### src/rtl/riscv_pkg.sv
// riscv_pkg: shared core widths, reset PC, fetch state encoding and opcode constants
package riscv_pkg;
    localparam int XLEN = 32;
    localparam logic [XLEN-1:0] RESET_PC = 32'h0000_0000;
    typedef enum logic [2:0] {IDLE, REQ, WAIT, FULL, IDLE_HALT} fetch_state_t;
    localparam logic [6:0] OPCODE_LOAD   = 7'b0000011;
    localparam logic [6:0] OPCODE_OP_IMM = 7'b0010011;
    localparam logic [6:0] OPCODE_AUIPC  = 7'b0010111;
    localparam logic [6:0] OPCODE_STORE  = 7'b0100011;
    localparam logic [6:0] OPCODE_OP     = 7'b0110011;
    localparam logic [6:0] OPCODE_LUI    = 7'b0110111;
    localparam logic [6:0] OPCODE_BRANCH = 7'b1100011;
    localparam logic [6:0] OPCODE_JALR   = 7'b1100111;
    localparam logic [6:0] OPCODE_JAL    = 7'b1101111;
    localparam logic [6:0] OPCODE_SYSTEM = 7'b1110011;
    function automatic logic [6:0] opcode_of(input logic [XLEN-1:0] word);
        return word[6:0];
    endfunction
endpackage

### src/rtl/fetch_unit_if.sv
// fetch_unit_if: imem request/response, decode handoff and redirect signals
interface fetch_unit_if #(parameter int XLEN = 32);
    logic            imem_req_valid;
    logic            imem_req_ready;
    logic [XLEN-1:0] imem_addr;
    logic            imem_rsp_valid;
    logic [XLEN-1:0] imem_rdata;
    logic            instr_valid;
    logic            instr_ready;
    logic [XLEN-1:0] instr;
    logic [XLEN-1:0] pc;
    logic [XLEN-1:0] pc_plus4;
    logic            redirect;
    logic [XLEN-1:0] redirect_target;
    modport master (
        output imem_req_valid, imem_addr, instr_valid, instr, pc, pc_plus4,
        input  imem_req_ready, imem_rsp_valid, imem_rdata, instr_ready, redirect, redirect_target
    );
    modport slave (
        input  imem_req_valid, imem_addr, instr_valid, instr, pc, pc_plus4,
        output imem_req_ready, imem_rsp_valid, imem_rdata, instr_ready, redirect, redirect_target
    );
endinterface

### src/rtl/fetch_pc_reg.sv
// fetch_pc_reg: fetch PC register with +4 advance and redirect mux (redirect wins)
module fetch_pc_reg #(
    parameter int XLEN = 32,
    parameter logic [XLEN-1:0] RESET_PC = '0
) (
    input  logic            clk,
    input  logic            reset,
    input  logic            advance,
    input  logic            redirect,
    input  logic [XLEN-1:0] target,
    output logic [XLEN-1:0] fetch_pc
);
    always_ff @(posedge clk)
        fetch_pc <= reset ? RESET_PC : redirect ? target : advance ? fetch_pc + XLEN'(4) : fetch_pc;
endmodule

### src/rtl/fetch_unit.sv
// fetch_unit: fetch FSM and one-entry instruction buffer; FETCH_ALIGN_CHECK_EN adds fetch_misalign halt
module fetch_unit #(
    parameter int XLEN = riscv_pkg::XLEN,
    parameter logic [XLEN-1:0] RESET_PC = riscv_pkg::RESET_PC
) (
    input  logic clk,
    input  logic reset,
    fetch_unit_if.master bus
`ifdef FETCH_ALIGN_CHECK_EN
    ,
    output logic fetch_misalign
`endif
);
    import riscv_pkg::*;
    fetch_state_t    state;
    logic            drop;
    logic [XLEN-1:0] fetch_pc;
    logic [XLEN-1:0] target;
`ifdef FETCH_ALIGN_CHECK_EN
    logic misaligned;
    assign misaligned = bus.redirect && bus.redirect_target[1:0] != 2'b00;
    assign target = bus.redirect_target;
`else
    assign target = bus.redirect_target & ~XLEN'(3);
`endif
    assign bus.imem_addr = fetch_pc;
    fetch_pc_reg #(.XLEN(XLEN), .RESET_PC(RESET_PC)) u_pc (
        .clk(clk),
        .reset(reset),
        .advance(state == FULL && bus.instr_ready),
        .redirect(bus.redirect),
        .target(target),
        .fetch_pc(fetch_pc)
    );
    always_ff @(posedge clk) begin
        if (reset) begin
            state              <= IDLE;
            drop               <= 1'b0;
            bus.imem_req_valid <= 1'b0;
            bus.instr_valid    <= 1'b0;
            bus.instr          <= '0;
            bus.pc             <= RESET_PC;
            bus.pc_plus4       <= RESET_PC + XLEN'(4);
`ifdef FETCH_ALIGN_CHECK_EN
            fetch_misalign     <= 1'b0;
        end else if (state == IDLE_HALT || misaligned) begin
            state              <= IDLE_HALT;
            fetch_misalign     <= 1'b1;
            bus.imem_req_valid <= 1'b0;
            bus.instr_valid    <= 1'b0;
`endif
        end else if (bus.redirect) begin
            bus.instr_valid <= 1'b0;
            // An accepted-but-unanswered request is now wrong-path; a response arriving this cycle retires it
            if ((state == REQ && bus.imem_req_ready) || (state == WAIT && !bus.imem_rsp_valid)) begin
                state              <= WAIT;
                drop               <= 1'b1;
                bus.imem_req_valid <= 1'b0;
            end else begin
                state              <= REQ;
                drop               <= 1'b0;
                bus.imem_req_valid <= 1'b1;
            end
        end else begin
            case (state)
                IDLE: begin
                    state              <= REQ;
                    bus.imem_req_valid <= 1'b1;
                end
                REQ: if (bus.imem_req_ready) begin
                    state              <= WAIT;
                    bus.imem_req_valid <= 1'b0;
                end
                WAIT: if (bus.imem_rsp_valid) begin
                    if (drop) begin
                        drop               <= 1'b0;
                        state              <= REQ;
                        bus.imem_req_valid <= 1'b1;
                    end else begin
                        state           <= FULL;
                        bus.instr       <= bus.imem_rdata;
                        bus.pc          <= fetch_pc;
                        bus.pc_plus4    <= fetch_pc + XLEN'(4);
                        bus.instr_valid <= 1'b1;
                    end
                end
                FULL: if (bus.instr_ready) begin
                    state              <= REQ;
                    bus.instr_valid    <= 1'b0;
                    bus.imem_req_valid <= 1'b1;
                end
                default: state <= state;
            endcase
        end
    end
endmodule

### src/flat_wrapper.sv
// flat-port wrapper written by rule: the top's interface ports become plain ports
module fetch_unit_flat import riscv_pkg::*;
#(
    parameter int XLEN = riscv_pkg::XLEN,
    parameter logic [XLEN-1:0] RESET_PC = riscv_pkg::RESET_PC
)
  (clk, reset, bus_imem_req_valid, bus_imem_addr, bus_instr_valid, bus_instr, bus_pc, bus_pc_plus4, bus_imem_req_ready, bus_imem_rsp_valid, bus_imem_rdata, bus_instr_ready, bus_redirect, bus_redirect_target);
  fetch_unit_if #(.XLEN(XLEN)) bus_i ();
  input  logic clk;
  input  logic reset;
  output wire logic [$bits(bus_i.imem_req_valid)-1:0] bus_imem_req_valid;
  output wire logic [$bits(bus_i.imem_addr)-1:0] bus_imem_addr;
  output wire logic [$bits(bus_i.instr_valid)-1:0] bus_instr_valid;
  output wire logic [$bits(bus_i.instr)-1:0] bus_instr;
  output wire logic [$bits(bus_i.pc)-1:0] bus_pc;
  output wire logic [$bits(bus_i.pc_plus4)-1:0] bus_pc_plus4;
  input wire logic [$bits(bus_i.imem_req_ready)-1:0] bus_imem_req_ready;
  input wire logic [$bits(bus_i.imem_rsp_valid)-1:0] bus_imem_rsp_valid;
  input wire logic [$bits(bus_i.imem_rdata)-1:0] bus_imem_rdata;
  input wire logic [$bits(bus_i.instr_ready)-1:0] bus_instr_ready;
  input wire logic [$bits(bus_i.redirect)-1:0] bus_redirect;
  input wire logic [$bits(bus_i.redirect_target)-1:0] bus_redirect_target;
  assign bus_imem_req_valid = bus_i.imem_req_valid;
  assign bus_imem_addr = bus_i.imem_addr;
  assign bus_instr_valid = bus_i.instr_valid;
  assign bus_instr = bus_i.instr;
  assign bus_pc = bus_i.pc;
  assign bus_pc_plus4 = bus_i.pc_plus4;
  assign bus_i.imem_req_ready = bus_imem_req_ready;
  assign bus_i.imem_rsp_valid = bus_imem_rsp_valid;
  assign bus_i.imem_rdata = bus_imem_rdata;
  assign bus_i.instr_ready = bus_instr_ready;
  assign bus_i.redirect = bus_redirect;
  assign bus_i.redirect_target = bus_redirect_target;
  fetch_unit #(.XLEN(XLEN), .RESET_PC(RESET_PC)) u_core (.clk(clk), .reset(reset), .bus(bus_i));
endmodule
### config.mk
export PLATFORM = ihp-sg13g2
export DESIGN_NAME = fetch_unit_flat
export DESIGN_NICKNAME = d
export VERILOG_FILES = /design/src/rtl/riscv_pkg.sv /design/src/rtl/fetch_unit_if.sv /design/src/rtl/fetch_pc_reg.sv /design/src/rtl/fetch_unit.sv /design/src/flat_wrapper.sv
export SDC_FILE = /design/constraint.sdc
export NUM_CORES = 1
export LEC_CHECK = 0
export ABC_AREA = 1
export BUFFER_PORTS_ARGS = -buffer_cell sg13g2_buf_2
export CORE_UTILIZATION = 47
export CTS_CLUSTER_SIZE = 6
export DETAILED_ROUTE_END_ITERATION = 8
export GPL_TIMING_DRIVEN = 0
export PLACE_DENSITY_LB_ADDON = 0.1
export SLEW_MARGIN = 20
export SYNTH_ARGS = -nofsm -noshare
export SYNTH_HDL_FRONTEND = slang
export SYNTH_SLANG_ARGS = --single-unit
### constraint.sdc
create_clock -name clk -period 2.1 [get_ports clk]
set_input_delay 0.105 -clock clk [delete_from_list [all_inputs] [get_ports clk]]
set_output_delay 0.105 -clock clk [all_outputs]
set_load 0.03 [all_outputs]
==> results of run 1 <==
-- cells by family after synthesis --
family / Yosys count / synth area share [%]
buf+inv: 149 / 8.688
other cells: 2 / 0.1360
compound gates: 254 / 22.33
flops: 127 / 58.30
simple gates: 109 / 8.637
xor+xnor: 14 / 1.904
-- report_power, final --
| part | internal, W | switching, W |
|---|---|---|
| logic | 0.000215 | 0.000314 |
| registers | 0.00340 | 0.0000432 |
| clock network | 0.00227 | 0.000902 |
-- metal layers --
layer	routed length [um]	part of all wire (%)	global-route usage (%)	vias to the layer above
Metal4	1431	4.9	0.4557	0
Metal1	-	-	-	3161
Metal5	0	0	0	-
Metal2	14840	51	28.53	2697
Metal3	12870	44	17.57	184
-- stage by stage --
stage | util, % | TNS (ns) | hold WS [ns]
detailed placement | 61.66 | -5.932 | 0.2697
global route | 74.13 | -0.2145 | 0.008762
global placement | 60.25 | -5.912 | 0.2701
CTS | 73.58 | 0 | 0.008811
finish | 74.13 | 0 | 0.02118
floorplan | - | -0.06704 | 0.2042
-- area by class of cell --
class	instances	area (sq um)
flip-flops and latches	127	6229
fillers	1003	5730
multi-input cells	377	3513
repair buffers	319	3260
clock buffers	51	1519
tie cells	133	965.3
inverters	99	547.9
plain buffers	50	379.2
clock inverters	1	5.443
-- cell usage in the layout, fill, tap and decap left out, types with 5 or more instances in the layout --
cell / netlist / final
tielo: 1 / 6
buf_1: 49 / 113
nand2_2: 9 / 10
buf_2: 0 / 192
dlygate4sd3_1: 0 / 64
dfrbpq_1: 127 / 123
nand2b_1: 5 / 5
xnor2_1: 14 / 14
o21ai_1: 98 / 98
inv_1: 96 / 97
nand3_1: 10 / 10
tiehi: 1 / 127
nor2_1: 27 / 27
buf_16: 0 / 16
nor3_1: 7 / 7
a21oi_1: 122 / 122
a22oi_1: 29 / 29
buf_8: 1 / 35
nand2_1: 40 / 39
-- worst max-delay path, stage by stage (launching register included) --
cell and delay [ns]:
dfrbpq_2 0.19, nand2_2 0.09, nor3_2 0.15, nand4_1 0.12
buf_2 0.11, nor3_2 0.13, nand4_1 0.11, buf_2 0.11
nor3_2 0.11, nand4_1 0.11, buf_2 0.11, nor3_2 0.09
buf_8 0.11, nand2_2 0.05, nand2_2 0.05, nand3_1 0.09
a21oi_2 0.08
-- timing repair --
item                                    4_1_cts  5_1_grt
setup buffers                                 7       16
hold endpoints to repair                     65        0
pin swaps                                     5        3
gates resized for setup                       0        1
hold buffers                                 64        0
endpoints found under the setup margin       17       19
-- final timing paths --
check / endpoint / slack (ns) / cells past startpoint
max: u_core.u_pc.fetch_pc[31] / 0.14 / 16
min reg2reg: u_core.bus.instr_valid / 0.29 / 2
min: u_core.u_pc.fetch_pc[31] / 0.02 / 3
max reg2reg: u_core.u_pc.fetch_pc[31] / 0.14 / 16
==> results.cfg, run 1 <==
[status]
status = complete, but fails checks
violations = max-fanout violations

[worst_setup_path]
r2r_start = u_core.u_pc.fetch_pc[3]
arrival_ns = 2.20
path_max_fanout = 7
crit_start = u_core.u_pc.fetch_pc[3]
worstPathRequired_ns = 2.34
path_class = register to register
startpoint_type = register
end_kind = register

[power]
power.total_w = 0.007136
power_per_cell_area_nw_per_um2 = 434.6
ir_drop_mv = 17.43
p_leak_nw = 485.6

[clock_network]
cts_tree = built
clock_sinks = 127
clk_pin_slew_ns = 0.02
cts_max_level = 5
cts_root_buffer = buf_8
clk_latency_ns = 0.37
clockBufferDepth = 3
cts_made_buffers = 49

[synthesis]
yosys-top-cells-area = dfrbpq_1 58%, a21oi_1 10%, o21ai_1 8.3%, inv_1 4.9%, buf_1 3.3%
synth_top_area_share_pct = 58.30
synthFlopType = dfrbpq_1
syn_inst = 655
netlist-cell-type-count = 25
yosysWarnings = 1
synth_commonest_cells = 127 x dfrbpq_1, 122 x a21oi_1, 98 x o21ai_1
yosysMostFrequentCell = dfrbpq_1
synth_seq_cells = 127
seq_area_frac_synth_pct = 58.30
syn_avg_cell_area_sq_um = 16.29
synth_top_area_cell = dfrbpq_1
mappedNetlistArea_sq_um = 10670

[sta]
fin_skew_ns = 0.005496
max_freq_mhz = 509.3
maxSlewViolCount = 0
tightest_slew_ns = 0.2952
finalHoldViolCount = 0
fin_crit_sh_pct = 93.50
post-route-min-period_ns = 1.963
relSlewSlack_pct = 88.23
setup_viol = 0
drv_fanout = 1
setup_ws_ns = 0.1365

[final_layout]
drive_above_1_share_pct = 23.16
final_design_area_no_fill_sq_um = 16420
syn2layout_area_growth_pct = 53.84
layout.cells.non_filler = 1157
largest_reg_flops = 32
largest_register = u_core.bus.instr
n_antenna_cell = 0
nNetsFinal = 1226

[floorplan]
nWellTaps = 0
core_area_sq_um = 22150
ios = 200
die_w_um = 185.7
row_count = 39
die_h_um = 185.7
die_area_sq_um = 34480
start_util_pct = 48.19

[drt]
vias_per_cell = 5.222
firstDrtPassIters = 5
drt_first_iter_violations = 396
drc = 0
post_drt_wl_per_cell_um = 25.18
routed-via-count = 6042
wl_mm = 29.14
ant_nets = 0

[global_routing]
gr-total-overflow = 0
grt_max_degree = 17
grt_use_total_pct = 11.35
first_global_vias = 6027
grt_pass1_wl_mm = 43.16
antenna_found_initial = 0

[placement]
port_buffers = 189
placed_area_sq_um = 13660
gp_congestion = 0.5344
dp.cells = 1018
place_worst_setup_slack_ns = -0.5287
hpwl_mm = 21.80

[run]
max-cap-violations = 0

[hold_path]
hold_path.startpoint = bus_redirect_target[31]
hp-class = input pin to register
No activity file was read; power rests on OpenSTA's default activity.
==> run 2: changes to the inputs <==
CORE_UTILIZATION = 48   (was 47)
CTS_BUF_LIST = sg13g2_buf_4 sg13g2_buf_8   (was unset)
==> run 2 against run 1 <==
  * The run still ends with max-fanout violations unresolved
  * Setup slack got worse by 0.11 ns
  * Critical endpoint is now u_core.u_pc.fetch_pc[30]
  * Die area fell by 1.7%
  * Sequential share of layout area rose by 1.9 points
  * Flip-flop and latch count did not move
  * Largest power group unchanged
  * First-iteration DRC count fell by 26%
  * Largest cell class unchanged
  * Hold slack improved by 0.025 ns
  * Routed wire length fell by 3.7%
  * Cell area fell by 4.8%
  * Global-route usage fell by 0.42 points
  * Clock power fell by 21%
  * Sequential power barely moved
  * Maximum frequency fell by 5.3%
==> results.cfg, run 2 (synthesis gave the netlist of run 1 again) <==
[floorplan]
nWellTaps = 0
die_w_um = 184.1
ios = 200
die_h_um = 184.1
row_count = 39
core_area_sq_um = 21940
die_area_sq_um = 33900
start_util_pct = 48.65

[sta]
drv_fanout = 1
tightest_slew_ns = 0.2635
fin_skew_ns = 0.004938
fin_tns_setup_ns = 0
post-route-min-period_ns = 2.073
rsz0062_at_grt = true
relSlewSlack_pct = 89.49
max_freq_mhz = 482.4
finalHoldViolCount = 0
whs_ns = 0.04654
setup_viol = 0
fin_crit_sh_pct = 98.71
maxSlewViolCount = 0

[status]
violations = max-fanout violations
status = complete, but fails checks

[power]
power_per_cell_area_nw_per_um2 = 411.7
ir_drop_mv = 3.249
seqPwrFrac_pct = 53.4
p_leak_nw = 497.9
internal_power_w = 0.005288
p_sw_share_pct = 17.86
power_frac_comb_pct = 7.6
power_switching_w = 0.001150
p_clk_share_pct = 38.9

[worst_setup_path]
startpoint_type = register
critPathSlowestCell = dfrbpq_2
path_class = register to register
cpMostUsedCell = nor3_2
end_kind = register
crit_start = u_core.u_pc.fetch_pc[3]
worstPathRequired_ns = 2.27
path_max_fanout = 7
arrival_ns = 2.24
path_cells = nand2_2, nor3_2, nand4_1, nor3_2, nand4_1, buf_2, nor3_2, nand4_1, buf_2, nor3_2, buf_8, nand2_2, buf_2, nand3_1, a21oi_2
r2r_start = u_core.u_pc.fetch_pc[3]
cp_slowest_stage_delay_ns = 0.20

[final_layout]
layout_common_cells = 193 x buf_2, 127 x tiehi, 123 x dfrbpq_1, 117 x a21oi_1, 112 x buf_1
multiInputGateArea_sq_um = 3558
regArea_sq_um = 6229
largest_reg_flops = 32
final_core_util_pct = 71.28
n_antenna_cell = 0
drive_above_1_share_pct = 24.71
final_design_area_no_fill_sq_um = 15640
largest_register = u_core.bus.instr
syn2layout_area_growth_pct = 46.51
fill_cells = 1046
nNetsFinal = 1198
mostFrequentLayoutCell = buf_2

[clock_network]
clock_sinks = 127
cts_tree = built
clk_latency_ns = 0.30
clk_pin_slew_ns = 0.02
cts_max_level = 5
cts_made_buffers = 49
cts_root_buffer = buf_8
clockBufferDepth = 3

[placement]
hpwl_mm = 21.53
placed_area_sq_um = 13660
port_buffers = 189
gp_congestion = 0.5321

[drt]
wl_metal4_um = 729
routed-via-count = 5792
metal2_length_mm = 14.90
drc = 0
routed-wl-metal3_mm = 12.38
drt_first_iter_violations = 295
wl_mm = 28.07
ant_nets = 0
firstDrtPassIters = 4
vias_per_cell = 5.130
top_layer = Metal5
post_drt_wl_per_cell_um = 24.86

[global_routing]
antenna_found_initial = 0
gr-total-overflow = 0
grt_pass1_wl_mm = 41.23
grt_use_total_pct = 10.93
first_global_vias = 5900
grt_max_degree = 17

[hold_path]
hp-class = input pin to register
hold_path.startpoint = bus_redirect_target[2]

[run]
max-cap-violations = 0
run 2: power groups by stage:
stage	logic, W	registers [W]	clock network [W]
after floorplan	0.000181	0.00353	0
after global placement	0.000421	0.00346	0
after detailed placement	0.000441	0.00346	0
after CTS	0.000481	0.00344	0.00252
after global routing	0.000537	0.00345	0.00263
final	0.000492	0.00344	0.00251
run 2: path summary, 6_finish.rpt:
check,end,slack [ns],cells past startpoint
max,u_core.u_pc.fetch_pc[30],0.03,15
min,u_core.u_pc.fetch_pc[2],0.05,3
max reg2reg,u_core.u_pc.fetch_pc[30],0.03,15
min reg2reg,u_core.bus.instr_valid,0.29,2
run 2: timing repair:
item / in CTS / in global routing
setup buffers: 7 / 20
pin swaps: 5 / 11
resized for setup: 0 / 12
hold endpoints to repair: 34 / 0
setup endpoints to repair: 17 / 18
hold buffers: 33 / 0
run 2: cell type report:
class                           instances  share of cell area (%)
Inverter                               99                   3.504
Timing Repair Buffer                  291                   17.81
Buffer                                 50                   2.425
Multi-Input combinational cell        377                   22.75
Clock inverter                          3                  0.1044
Sequential cell                       127                   39.84
Clock buffer                           49                   7.391
Tie cell                              133                   6.173
run 2: worst max-delay path: cells and delay by family, from the launching register on:
kind,cells,cell delay [ns]
DFF,1,0.20
buffers and inverters,4,0.44
and+or+nand+nor,10,1.24
AOI/OAI and AO/OA,1,0.07
run 2: stage by stage:
step	total power [W]	cells	setup WS (ns)
2_1_floorplan	0.003715	786	-0.01751
3_3_place_gp	0.003883	975	-0.5001
3_5_place_dp	0.003905	1018	-0.5121
4_1_cts	0.006443	1110	0.05223
5_1_grt	0.006612	1129	-0.1716
6_report	0.006438	1129	0.02717
run 2: metal layers:
layer | vias to the layer above | GRT usage (%)
Metal4 | 6 | 0
Metal2 | 2548 | 27.64
Metal5 | - | 0
Metal1 | 3110 | -
Metal3 | 128 | 17.19
==> run 3: changes to the inputs <==
CORE_ASPECT_RATIO = 1.4   (was unset)
REMOVE_ABC_BUFFERS = 1   (was unset)
==> run 3 against run 2 <==
  * The flow still finishes with violations (max-fanout violations)
  * Clock-buffer cell count unchanged
  * Sequential share of layout area up 0.93 points
  * Combinational power shrank 2%
  * Cell area decreased by 2.3%
  * Flip-flop and latch count did not move
  * Largest cell class unchanged
==> results.cfg, run 3 (synthesis gave the netlist of run 1 again) <==
[global_routing]
grt_max_degree = 17
grt_pass1_wl_mm = 41.90
grt_use_total_pct = 10.74
first_global_vias = 6051
gr-total-overflow = 0
antenna_found_initial = 0

[power]
power_switching_w = 0.001156
power_per_cell_area_nw_per_um2 = 421.1
internal_power_w = 0.005276
ir_drop_mv = 10.73
p_sw_share_pct = 17.97
power_frac_comb_pct = 7.5
p_clk_share_pct = 39.1
p_leak_nw = 523.5
seqPwrFrac_pct = 53.5

[placement]
gp_congestion = 0.5415
hpwl_mm = 20.13
place_worst_setup_slack_ns = -0.6539
dp.cells = 995
port_buffers = 191

[floorplan]
row_count = 46
die_w_um = 161.0
nWellTaps = 0
core_area_sq_um = 21870
die_h_um = 211.4
start_util_pct = 48.81
ios = 200
die_area_sq_um = 34040

[final_layout]
largest_reg_flops = 32
n_antenna_cell = 0
layout_common_cells = 198 x buf_2, 127 x tiehi, 124 x dfrbpq_1, 122 x a21oi_1, 98 x o21ai_1
syn2layout_area_growth_pct = 43.13
drive_above_1_share_pct = 24.89
nNetsFinal = 1160
largest_register = u_core.bus.instr
mostFrequentLayoutCell = buf_2
final_core_util_pct = 69.86
layout.cells.non_filler = 1089
fill_cells = 1015

[drt]
routed-via-count = 5821
drc = 0
ant_nets = 0
wl_mm = 27.49
firstDrtPassIters = 5
drt_first_iter_violations = 337
post_drt_wl_per_cell_um = 25.25
vias_per_cell = 5.345

[sta]
post-route-min-period_ns = 1.945
setup_ws_ns = 0.1551
finalHoldViolCount = 0
rsz0062_at_grt = false
fin_crit_sh_pct = 92.61
tightest_slew_ns = 0.2814
fin_skew_ns = 0.005719
relSlewSlack_pct = 88.78
max_freq_mhz = 514.2
drv_fanout = 1
setup_viol = 0
maxSlewViolCount = 0

[worst_setup_path]
worstPathRequired_ns = 2.26
startpoint_type = input pin
path_class = input pin to register
arrival_ns = 2.10
end_kind = register
path_max_fanout = 8

[clock_network]
clk_latency_ns = 0.29
clockBufferDepth = 3
cts_made_buffers = 49
cts_tree = built
clk_pin_slew_ns = 0.03
cts_max_level = 5
cts_root_buffer = buf_8
clock_sinks = 127

[run]
max-cap-violations = 0

[status]
violations = max-fanout violations
status = complete, but fails checks

[hold_path]
hp-class = input pin to register
-- run 3: cell count changes in the layout (fill, tap and decap cells not counted), sizes merged --
cell	delta
dlygate4sd3	-1
buf	-37
inv	-2
-- run 3: power by group through the flow --
stage          Sequential, W  Clock, W  Combinational (W)
2_1_floorplan        0.00353         0           0.000171
3_3_place_gp         0.00346         0           0.000415
3_5_place_dp         0.00346         0           0.000431
4_1_cts              0.00344   0.00253           0.000469
5_1_grt              0.00344   0.00266           0.000525
6_report             0.00344   0.00251           0.000480
-- run 3: per-layer routing --
| metal | vias up | wire, um | global-route usage [%] | part of all wire, % |
|---|---|---|---|---|
| Metal3 | 136 | 12450 | 17.07 | 45 |
| Metal4 | 2 | 710 | 0 | 2.6 |
| Metal1 | 3020 | - | - | - |
| Metal2 | 2663 | 14330 | 26.98 | 52 |
| Metal5 | - | 0 | 0 | 0 |
-- run 3: area by class of cell --
class | instances | area (sq um) | share of cell area, %
sequential | 127 | 6227 | 40.77
multi-input combinational | 377 | 3509 | 22.97
timing repair buffer | 303 | 2865 | 18.76
clock buffer | 49 | 1156 | 7.566
tie | 133 | 965.3 | 6.319
inverter | 99 | 547.9 | 3.587
clock inverter | 1 | 5.443 | 0.03563
-- run 3: repair_timing --
| action | in CTS | in global routing |
|---|---|---|
| resized for setup | 2 | 6 |
| hold buffers | 32 | 0 |
| endpoints found under the setup margin | 24 | 35 |
| pin swaps | 7 | 7 |
| setup buffers | 9 | 3 |
| hold endpoints to repair | 32 | 0 |
-- run 3: through the flow --
stage          TNS (ns)  hold slack (ns)  total power, W  cell area (sq um)
5_1_grt               0          0.02521        0.006626              15280
3_3_place_gp    -386.56           0.2731        0.003874              12980
2_1_floorplan   -231.05           0.1549        0.003704              11240
4_1_cts               0          0.02793        0.006439              15240
6_report              0          0.04462        0.006433              15280
3_5_place_dp     -12.91           0.2729        0.003893              13470
-- run 3: path summary, 6_finish.rpt --
check	from	to	slack, ns	cells past startpoint
worst min-delay path	bus_redirect_target[5]	u_core.u_pc.fetch_pc[5]	0.04	3
worst max-delay path	bus_redirect	u_core.bus.instr[24]	0.16	13
worst max register to register	u_core.u_pc.fetch_pc[5]	u_core.u_pc.fetch_pc[28]	0.20	15
worst min register to register	u_core.bus.instr_valid	u_core.bus.instr_valid	0.30	2
-- run 3: critical path: stages --
cell and delay [ns]:
buf_2 0.06, buf_1 0.21, buf_2 0.20, buf_1 0.19, inv_1 0.14, nand3b_1 0.16, nor2_1 0.08, buf_1 0.15
buf_1 0.20, buf_2 0.18, buf_1 0.20, o21ai_1 0.13, a21oi_1 0.10
